**config.mk**
```make
export PLATFORM = asap7
export DESIGN_NAME = peridot_spi_slave
export DESIGN_NICKNAME = d
export VERILOG_FILES = /design/src/rtl/peridot_spi_slave.sv
export SDC_FILE = /design/constraint.sdc
export NUM_CORES = 1
export LEC_CHECK = 0
export BUFFER_PORTS_ARGS = -buffer_cell BUFx2_ASAP7_75t_R
export CORE_AREA = 2.5 2.5 11.3 11.5
export CORNER = BC
export CTS_BUF_LIST = BUFx8_ASAP7_75t_R BUFx16f_ASAP7_75t_R
export CTS_CLUSTER_DIAMETER = 40
export DETAILED_ROUTE_END_ITERATION = 10
export DIE_AREA = 0 0 13.8 14
export GPL_TIMING_DRIVEN = 0
export PLACE_DENSITY = 0.73
export SLEW_MARGIN = 10
export SYNTH_ARGS = -nofsm -noshare
export SYNTH_HDL_FRONTEND = slang
export SYNTH_SLANG_ARGS = --single-unit
```
**constraint.sdc**
```tcl
# times in ps, capacitances in fF
create_clock -name csi_clk -period 160 [get_ports csi_clk]
set_input_delay 16 -clock csi_clk [delete_from_list [all_inputs] [get_ports csi_clk]]
set_output_delay 16 -clock csi_clk [all_outputs]
set_load 0.5 [all_outputs]
```
**src/rtl/peridot_spi_slave.sv**
```systemverilog
// SPI mode-0 byte slave with an Avalon-MM register window (reg0 data/status, reg1 irq control).
// Optional overrun detection: define PERIDOT_SPI_SLAVE_OVERRUN_EN.
module peridot_spi_slave #(
    parameter logic [7:0] IDLE_TXDATA = 8'hFF
) (
    input  logic        csi_clk,
    input  logic        rsi_reset_n,
    input  logic        avs_address,
    input  logic        avs_read,
    output logic [31:0] avs_readdata,
    input  logic        avs_write,
    input  logic [31:0] avs_writedata,
    output logic        ins_irq,
    input  logic        spi_ss_n,
    input  logic        spi_sclk,
    input  logic        spi_mosi,
    output logic        spi_miso,
    output logic        spi_miso_oe
);

    localparam int unsigned BYTE_W = 8;
    localparam int unsigned CNT_W  = 4;

    // Synchronizer chains; the third stage of ss_n/sclk exists only for edge detection
    logic ss_meta, ss_sync, ss_d;
    logic sclk_meta, sclk_sync, sclk_d;
    logic mosi_meta, mosi_sync;

    logic [BYTE_W-1:0] tx_buf;
    logic              txready;
    logic [BYTE_W-1:0] tx_shift;
    logic [BYTE_W-1:0] rx_shift;
    logic [BYTE_W-1:0] rxdata;
    logic              rxvalid;
    logic              irqena;
    logic              overrun;
    logic [CNT_W-1:0]  bit_cnt;
    logic              byte_done;

    logic ss_fall, ss_rise, sclk_rise, sclk_fall, byte_start, last_rise;
    logic wr_reg0, wr_reg1;
    logic unused_wdata;

    assign ss_fall    = ~ss_sync & ss_d;
    assign ss_rise    = ss_sync & ~ss_d;
    assign sclk_rise  = sclk_sync & ~sclk_d & ~ss_sync;
    assign sclk_fall  = ~sclk_sync & sclk_d & ~ss_sync;
    assign byte_start = ss_fall | (sclk_fall & byte_done);
    assign last_rise  = sclk_rise & (bit_cnt == CNT_W'(BYTE_W - 1));
    assign wr_reg0    = avs_write & ~avs_address;
    assign wr_reg1    = avs_write & avs_address;
    assign unused_wdata = ^avs_writedata;

    always_ff @(posedge csi_clk or negedge rsi_reset_n) begin
        if (!rsi_reset_n) begin
            ss_meta   <= 1'b1;
            ss_sync   <= 1'b1;
            ss_d      <= 1'b1;
            sclk_meta <= 1'b0;
            sclk_sync <= 1'b0;
            sclk_d    <= 1'b0;
            mosi_meta <= 1'b0;
            mosi_sync <= 1'b0;
        end else begin
            ss_meta   <= spi_ss_n;
            ss_sync   <= ss_meta;
            ss_d      <= ss_sync;
            sclk_meta <= spi_sclk;
            sclk_sync <= sclk_meta;
            sclk_d    <= sclk_sync;
            mosi_meta <= spi_mosi;
            mosi_sync <= mosi_meta;
        end
    end

    // Shift engine and TX buffer; a CPU write after a byte-start load overrides the buffer
    always_ff @(posedge csi_clk or negedge rsi_reset_n) begin
        if (!rsi_reset_n) begin
            tx_buf    <= '0;
            txready   <= 1'b1;
            tx_shift  <= '0;
            rx_shift  <= '0;
            bit_cnt   <= '0;
            byte_done <= 1'b0;
            rxdata    <= '0;
        end else begin
            if (ss_rise) begin
                bit_cnt   <= '0;
                rx_shift  <= '0;
                byte_done <= 1'b0;
            end else if (byte_start) begin
                tx_shift  <= txready ? IDLE_TXDATA : tx_buf;
                txready   <= 1'b1;
                bit_cnt   <= '0;
                byte_done <= 1'b0;
            end else if (sclk_fall) begin
                tx_shift <= {tx_shift[BYTE_W-2:0], 1'b0};
            end else if (sclk_rise) begin
                rx_shift <= {rx_shift[BYTE_W-2:0], mosi_sync};
                bit_cnt  <= bit_cnt + CNT_W'(1);
                if (last_rise) begin
                    byte_done <= 1'b1;
                    rxdata    <= {rx_shift[BYTE_W-2:0], mosi_sync};
                end
            end
            if (wr_reg0) begin
                tx_buf  <= avs_writedata[BYTE_W-1:0];
                txready <= 1'b0;
            end
        end
    end

    // Status flags: clear first so a same-cycle set wins
    always_ff @(posedge csi_clk or negedge rsi_reset_n) begin
        if (!rsi_reset_n) begin
            rxvalid <= 1'b0;
            irqena  <= 1'b0;
        end else begin
            if (wr_reg1) begin
                irqena <= avs_writedata[15];
                if (avs_writedata[8]) rxvalid <= 1'b0;
            end
            if (last_rise && !ss_rise) rxvalid <= 1'b1;
        end
    end

`ifdef PERIDOT_SPI_SLAVE_OVERRUN_EN
    always_ff @(posedge csi_clk or negedge rsi_reset_n) begin
        if (!rsi_reset_n) begin
            overrun <= 1'b0;
        end else begin
            if (wr_reg1 && avs_writedata[10]) overrun <= 1'b0;
            if (last_rise && rxvalid) overrun <= 1'b1;
        end
    end
`else
    assign overrun = 1'b0;
`endif

    always_comb begin
        avs_readdata = '0;
        if (avs_read) begin
            if (!avs_address) begin
                avs_readdata = {20'd0, ~ss_sync, overrun, txready, rxvalid, rxdata};
            end else begin
                avs_readdata = {16'd0, irqena, 4'd0, overrun, 1'b0, rxvalid, 8'd0};
            end
        end
    end

    assign ins_irq     = irqena & (rxvalid | overrun);
    assign spi_miso    = tx_shift[BYTE_W-1];
    assign spi_miso_oe = ~ss_sync;

endmodule

```
; After elaboration in Yosys (flattened, before gate mapping)
; Index checks and enable logic that the tools add are counted.
[word_totals]
regBits = 47
input_bits = 40
output_inout_bits = 35
wordCells = 83
[op_classes]
n_addsub = 1
eq_ne = 5
muxes = 24
bitwise = 20
n_reduce_logical = 16
[op_table]
columns = operator, count
row1 = 32-bit two-way mux, 1
row2 = 7-bit two-way mux, 4
row3 = 8-bit two-way mux, 3
row4 = 16-bit two-way mux, 1
row5 = 4-bit two-way mux, 4
row6 = 1-bit bitwise AND, 11
row7 = 1-bit two-way mux, 11
row8 = 2-bit nonzero test, 5
row9 = 1-bit NOT, 8
row10 = 2-bit AND reduction, 4
row11 = 3-bit AND reduction, 2
row12 = 3-bit nonzero test, 2
row13 = 5-bit AND reduction, 1
row14 = "4-bit by 1-bit adder with 4-bit output, second input constant", 1
row15 = "4-bit by 3-bit equality test with 1-bit output, second input constant", 1
row16 = "2-bit != test, second input constant", 2
row17 = "3-bit by 2-bit != test with 1-bit output, second input constant", 1
row18 = "2-bit by 1-bit != test with 1-bit output, second input constant", 1
row19 = 1-bit logical AND, 1
row20 = 1-bit zero test, 1
row21 = 1-bit bitwise OR, 1

; Depth between registers and ports, before layout
; Gate-level depths: netlist (run 1).
[logic_depth]
word_depth = 9
ltp_mapped = 7
depth_no_buf = 4

; Least setup slack after synthesis (run 1)
; OpenSTA, ideal clock, no wires.
[synth_path]
kind = reg-to-reg
start = reg bit_cnt[0]
end = reg rxdata[0]
setup_time_ps = 14.7
arrival_time_ps = 158.7
required_ps = 145.3
path_slack_ps = -13.4
path_stages_with_launch = 5
n_path_buf = 0
period_less_slack_ps = 173.4
cell_sequence = DFFASRHQNx1 -> OR2x2 -> OR5x1 -> AOI211x1 -> OA21x2
[synth_via]
elab_chain_cells = 3
[synth_lines]
columns = item, line
row1 = from (decl), 37  ; logic [CNT_W-1:0] bit_cnt;
row2 = from (signal assigned), 100  ; bit_cnt <= bit_cnt + CNT_W'(1);
row3 = 4-bit by 3-bit equality test with 1-bit output, 49  ; assign last_rise = sclk_rise & (bit_cnt == CNT_W'(BYTE_W - 1));
row4 = 1-bit bitwise AND, 49
row5 = 5-bit AND reduction (no line), n/a
row6 = to (signal assigned), 103  ; rxdata <= {rx_shift[BYTE_W-2:0], mosi_sync};
row7 = to (decl), 33  ; logic [BYTE_W-1:0] rxdata;
; Every way passes these cells.
; A chain may end at the register's enable or synchronous reset.

; Worst setup path in the final report (run 1)
[layout_path]
start = reg ss_sync
end = reg rxdata[2]
[layout_via]
elab_chain_cells = 6
elab_cells_between_ends = 12
cone_classes = bitwise (11) / reduce/logical (1)
[layout_lines]
columns = item, line
row1 = from (decl), 25  ; logic ss_meta, ss_sync, ss_d;
row2 = from (signal assigned), 66  ; ss_sync <= ss_meta;
row3 = 1-bit NOT, "44, 46, 47"
row4 = 1-bit bitwise AND, 47  ; assign sclk_fall = ~sclk_sync & sclk_d & ~ss_sync;
row5 = 1-bit bitwise AND, 48  ; assign byte_start = ss_fall | (sclk_fall & byte_done);
row6 = 1-bit bitwise OR, 48
row7 = 1-bit NOT (no line), n/a
row8 = 5-bit AND reduction (no line) (*), n/a
; Mark *: on every way between the ends. The rest lies on a longest branch, timed or not.

==> impl_metrics.toml, run 1 <==
[critical_path]
start_kind = "register"
crit_chain = "BUFx6f -> INVx5 -> OR5x1 -> AOI211x1 -> BUFx6f -> OA21x2"
cp-end-kind = "register"
crit_slowest_cell = "DFFASRHQNx1"
cpPeakStageDelay_ps = 45
crit_arrival_ps = 194
crit_buf_inv = 3
required_ps = 184
cp_common_cell = "BUFx6f"
cp_top_family = "flip-flops"
crit_type = "reg -> reg"
crit_fanout = 8

[placed_design]
dp.cells = 411
gp_congestion = 0.5404
pre_cts_ws_ps = -20.91
hpwl_um = 519.5
port_buffers = 32

[die]
die_area_um2 = 193.2
row_count = 32
io_pins = 75
dieWidth_um = 13.80
start_util_pct = 47.94
core_area_um2 = 75.58
fp.dieH_um = 14

[power_and_ir_drop]
peakVddDrop_uv = 7403
power_density_nw_per_um2 = 20290
power.share.combinational_pct = 26.7
p_seq_share_pct = 40.0
p_sw_share_pct = 30.35
power_frac_clock_pct = 33.3
power_w = 0.0009678
p_switching_w = 0.0002937
cellLeakagePower_nw = 23.41
p_int_w = 0.0006740

[job]
maxCapViolCount = 0

[final_layout]
area_growth_pct = 31.67
nets = 426
antenna_cells = 0
nFillCells = 436
drive_above_1_share_pct = 41.09
final_cells = 451
fin_util_pct = 63.12

[logic_synthesis]
ys_types = 29
yosysMostFrequentCell = "DFFASRHQNx1"
syn_area_per_cell_um2 = 0.1449
synthCells = 250
yosysWarnings = 1
synth_top_area_share_pct = 49.18
yosysTopAreaCell = "DFFASRHQNx1"
seq_area_frac_synth_pct = 49.18
ys_ff_latch = 47
synth.area.top_cells = "DFFASRHQNx1, AO21x1, BUFx2, AO211x2, INVx1"
async_flop_share_pct = 100.0
synth.top_cells.by_count = "DFFASRHQNx1, AO21x1, INVx1"
ys.flop_type = "DFFASRHQNx1"
syn_area_um2 = 36.23

[timing]
relSlewSlack_pct = 50.85
period_share_pct = 106.1
timing.final.crit_period_ps = 169.8
maxSlewViolCount = 0
final.setup.worst_slack_ps = -9.799
hold_violations = 0
finalClockSkew_ps = 2.504
worstMarginPinSlew_ps = 157.3
fmax_ghz = 5.889
hold_slack_ps = 0.6712
grt_setup_unrepaired = "yes"
setup_viol = 12

[route]
ant_nets = 0
via_per_inst = 5.643
firstDrtPassIters = 4
drt_wl_total_um = 704
drt_iter0_drc = 79
drc = 0
via_count = 2545
wire_per_inst_um = 1.561

[global_route]
grt_max_degree = 48
grt_pass1_wl_mm = 1.120
track_usage_pct = 4.415
gr-total-overflow = 0
grt_pass1_vias = 2302

[clock_tree]
path_clk_slew_ps = 14
cts_tree = "built"
cts_buffers = 5
h-tree-depth = 2
clockBufferDepth = 2
clk_latency_ps = 37
clock_sinks = 47
root_buffer = "BUFx8"

[run_status]
violations = "negative setup slack"
outcome = "finished with violations"

[worst_hold_path]
min_path_type = "in -> reg"
==> repair_timing <==
| action | CTS | global route |
|---|---|---|
| gates resized for setup | 5 | 8 |
| hold endpoints to repair | 12 | 0 |
| hold buffers | 15 | 0 |
| pin swaps | 7 | 8 |
| gates cloned | 1 | 0 |
| endpoints found under the setup margin | 21 | 28 |
| setup buffers | 12 | 4 |
==> tightest hold or removal path: cells and delay by family <==
family,cells,cell delay (ps)
buf+inv,3,34
==> flip-flops by register name, indices dropped and copies added (netlist names), 4 cells and up <==
name / count
tx_shift: 8
bit_cnt: 4
rx_shift: 7
tx_buf: 8
rxdata: 8
==> final cells by class <==
type                    instances  area (µm²)  area share, %
flip-flops and latches         47       17.82          37.35
multi-input cells             133       14.33          30.04
repair buffers                 64       4.972          10.42
plain buffers                  34       3.018          6.326
tie cells                      67       2.931          6.143
well taps                      64       1.866          3.912
inverters                      34       1.589          3.331
clock buffers                   6       1.050          2.200
clock inverters                 2      0.1312         0.2751
==> logic make-up after synthesis <==
logic type	count (synthesis)	synth area share, %
buf+inv	68	11.51
other cells	2	0.2414
compound gates	79	25.39
flops	47	49.18
simple gates	54	13.68
==> placed cells by master (no fill, tap or decap), types with 9 or more instances in the layout <==
cell type | synthesis | routed
NOR2x1 | 10 | 10
OA211x2 | 9 | 9
AO21x1 | 31 | 31
DFFASRHQNx1 | 47 | 47
OA21x2 | 13 | 13
TIELOx1 | 1 | 20
AND2x2 | 14 | 13
BUFx3 | 3 | 20
INVx1 | 31 | 30
AND3x1 | 11 | 11
OAI21x1 | 10 | 10
TIEHIx1 | 1 | 47
BUFx2 | 29 | 72
==> metrics by stage <==
stage	setup TNS (ps)	area [µm²]
2_1_floorplan	-75.87	39.22
3_3_place_gp	-172.0	43.42
3_5_place_dp	-189.0	43.42
4_1_cts	-70.28	46.99
5_1_grt	-155.0	47.71
6_report	-95.33	47.71
==> path summary, 6_finish.rpt <==
| path | start | endpoint | slack (ps) | depth (start not counted) |
|---|---|---|---|---|
| min in group asynchronous | rsi_reset_n | rxdata[2] | 7 | 1 |
| max in group asynchronous | rsi_reset_n | ss_sync | 88 | 1 |
| min | spi_mosi | mosi_meta | 0.7 | 3 |
| min reg2reg | mosi_meta | mosi_sync | 31 | 1 |
| max | ss_sync | rxdata[2] | -10 | 6 |
| max reg2reg | ss_sync | rxdata[2] | -10 | 6 |
==> routing by layer <==
layer / track usage (%) / vias to the layer above / wire (µm)
M1: - / 1021 / -
M2: 9.212 / 1355 / 262
M3: 8.871 / 140 / 340
M4: 1.975 / 29 / 69
M5: 1.457 / 0 / 31
M6: 0 / 0 / 0
M7: 0 / - / 0
==> power groups by stage <==
stage	logic [W]	clock network [W]	registers (W)
global route	0.000272	0.000338	0.000390
detailed placement	0.000216	0	0.000397
finish	0.000258	0.000322	0.000387
CTS	0.000249	0.000327	0.000387
global placement	0.000214	0	0.000397
floorplan	0.000180	0	0.000394
No activity file was read; power rests on OpenSTA's default activity.
==> run 2: changes to the inputs <==
--- a/config.mk
+++ b/config.mk
@@ -5,6 +5,7 @@
 export SDC_FILE = /design/constraint.sdc
 export NUM_CORES = 1
 export LEC_CHECK = 0
+export ABC_AREA = 1
 export BUFFER_PORTS_ARGS = -buffer_cell BUFx2_ASAP7_75t_R
 export CORE_AREA = 2.5 2.5 11.3 11.5
 export CORNER = BC
@@ -13,7 +14,7 @@
 export DETAILED_ROUTE_END_ITERATION = 10
 export DIE_AREA = 0 0 13.8 14
 export GPL_TIMING_DRIVEN = 0
-export PLACE_DENSITY = 0.73
+export PLACE_DENSITY = 0.74
 export SLEW_MARGIN = 10
 export SYNTH_ARGS = -nofsm -noshare
 export SYNTH_HDL_FRONTEND = slang
==> impl_metrics.toml, run 2 <==
[run_status]
outcome = "finished with violations"
violations = "negative setup slack"

[route]
ant_nets = 0
wire_per_inst_um = 1.574
drt_iter0_drc = 68
firstDrtPassIters = 4
via_count = 2464
drt_wl_total_um = 702
via_per_inst = 5.525
drc = 0

[logic_synthesis]
syn_area_um2 = 36.87
synthCells = 251
ys.flop_type = "DFFASRHQNx1"
async_flop_share_pct = 100.0
ys_ff_latch = 47
yosysTopAreaCell = "DFFASRHQNx1"
yosysMostFrequentCell = "DFFASRHQNx1"
seq_area_frac_synth_pct = 48.32
yosysWarnings = 1
synth.top_cells.by_count = "DFFASRHQNx1, INVx1, OAI21x1"
syn_area_per_cell_um2 = 0.1469
synth_top_area_share_pct = 48.32
synth.area.top_cells = "DFFASRHQNx1, OAI21x1, NAND2x1, NAND3x1, BUFx2"
ys_types = 27

[clock_tree]
clockBufferDepth = 2
clock_sinks = 47
root_buffer = "BUFx8"
cts_buffers = 5
h-tree-depth = 2
clk_latency_ps = 37
cts_tree = "built"
path_clk_slew_ps = 13

[timing]
finalClockSkew_ps = 2.130
worstMarginPinSlew_ps = 174.8
setup_viol = 23
hold_slack_ps = 0.9181
timing.final.crit_period_ps = 167.6
grt_setup_unrepaired = "yes"
hold_violations = 0
relSlewSlack_pct = 45.38
maxSlewViolCount = 0
final.setup.worst_slack_ps = -7.583
period_share_pct = 104.7
fmax_ghz = 5.967

[global_route]
grt_pass1_vias = 2412
grt_max_degree = 48
grt_pass1_wl_mm = 1.190
track_usage_pct = 4.611
use_m4_pct = 1.894
gr-usage-m3_pct = 8.731
use_m2_pct = 10.48
gr-total-overflow = 0
top_usage_layer = "M2"

[die]
fp.dieH_um = 14
start_util_pct = 48.78
die_area_um2 = 193.2
core_area_um2 = 75.58
row_count = 32
dieWidth_um = 13.80
io_pins = 75

[final_layout]
antenna_cells = 0
largestRegisters = "rxdata: 8 flops, tx_buf: 8 flops, tx_shift: 8 flops"
mostFrequentLayoutCell = "BUFx2"
layout.cells.most_common_list = "BUFx2, DFFASRHQNx1, TIEHIx1"
nets = 421
nFillCells = 408
area_growth_pct = 28.90
regArea_um2 = 17.82
multi_input_area_um2 = 15.34
drive_above_1_share_pct = 33.77

[power_and_ir_drop]
p_sw_share_pct = 33.12
cellLeakagePower_nw = 22.46
power_density_nw_per_um2 = 21280
peakVddDrop_uv = 5639
p_int_w = 0.0006765
p_switching_w = 0.0003350
power.share.combinational_pct = 29.2
p_seq_share_pct = 42.3
power_frac_clock_pct = 28.4

[critical_path]
cp-end-kind = "register"
crit_arrival_ps = 191
crit_fanout = 10
crit_type = "reg -> reg"
start_kind = "register"
required_ps = 183

[placed_design]
port_buffers = 32
gp_congestion = 0.5433
pre_cts_ws_ps = -21.43
hpwl_um = 519.4

[worst_hold_path]
min_path_type = "in -> reg"

[job]
maxCapViolCount = 0
-- run 2: through the flow --
stage / TNS, ps / cell area (µm²) / util (%) / std cells / total power [W]
after floorplan: -76.42 / 39.75 / - / 316 / 0.0006649
after global placement: -318.6 / 43.94 / 58.14 / 412 / 0.0007051
after detailed placement: -353.4 / 43.94 / 58.14 / 412 / 0.0007097
after CTS: -98.48 / 47.40 / 62.71 / 445 / 0.001015
after global routing: -242.6 / 47.53 / 62.89 / 446 / 0.001050
final: -117.1 / 47.53 / 62.89 / 446 / 0.001012
-- run 2: path summary, 6_finish.rpt --
kind / end / slack [ps] / start / cells after the start
max in group asynchronous: txready / 81 / rsi_reset_n / 1
hold / removal: txready / 0.9 / avs_write / 3
min in group asynchronous: rx_shift[3] / 4 / rsi_reset_n / 1
setup reg to reg: rxdata[4] / -8 / ss_sync / 7
hold reg to reg: ss_sync / 31 / ss_meta / 1
setup / recovery: rxdata[4] / -8 / ss_sync / 7
-- run 2: per-layer routing --
layer	routed length (µm)	vias to the layer above
M1	-	984
M2	276	1322
M3	323	128
M4	72	30
M5	30	0
M6	0	0
M7	0	-
-- run 2: area by class of cell --
| type | instances | area share [%] |
|---|---|---|
| inverter | 36 | 3.589 |
| tap | 64 | 3.926 |
| buffer | 29 | 5.184 |
| tie | 67 | 6.166 |
| clock inverter | 3 | 0.3067 |
| clock buffer | 5 | 1.840 |
| timing repair buffer | 57 | 9.233 |
| multi-input combinational | 138 | 32.27 |
| sequential | 47 | 37.48 |
-- run 2: cell families (layout without fill, tap and decap cells) --
logic type / count (synthesis) / in the layout / share of synthesized area, %
AOI/OAI and AO/OA: 51 / 51 / 15.22
xor gates and xnor gates: 3 / 3 / 1.305
buffers and inverters: 65 / 130 / 10.76
and+or+nand+nor: 83 / 84 / 24.16
other: 2 / 67 / 0.2372
DFF: 47 / 47 / 48.32
-- run 2: worst max-delay path, cell delays in order (launching register included) --
cell and delay [ps]:
DFFASRHQNx1 45, BUFx6f 20, NAND2x2 14, OAI21x1 22, INVx3 13, BUFx12f 17, NAND3x1 9, NAND2x1 9
-- run 2: repair_timing --
item	in CTS	in global routing
hold endpoints to repair	14	0
hold buffers	17	0
resized for setup	7	2
pin swaps	5	5
gates cloned	1	0
setup buffers	7	1
endpoints found under the setup margin	28	23
-- run 2: power groups by stage --
stage / Sequential (W) / Combinational, W / Clock [W]
after CTS: 0.000429 / 0.000294 / 0.000293
after floorplan: 0.000432 / 0.000233 / 0
after detailed placement: 0.000437 / 0.000273 / 0
after global routing: 0.000431 / 0.000314 / 0.000305
after global placement: 0.000436 / 0.000269 / 0
final: 0.000428 / 0.000296 / 0.000288
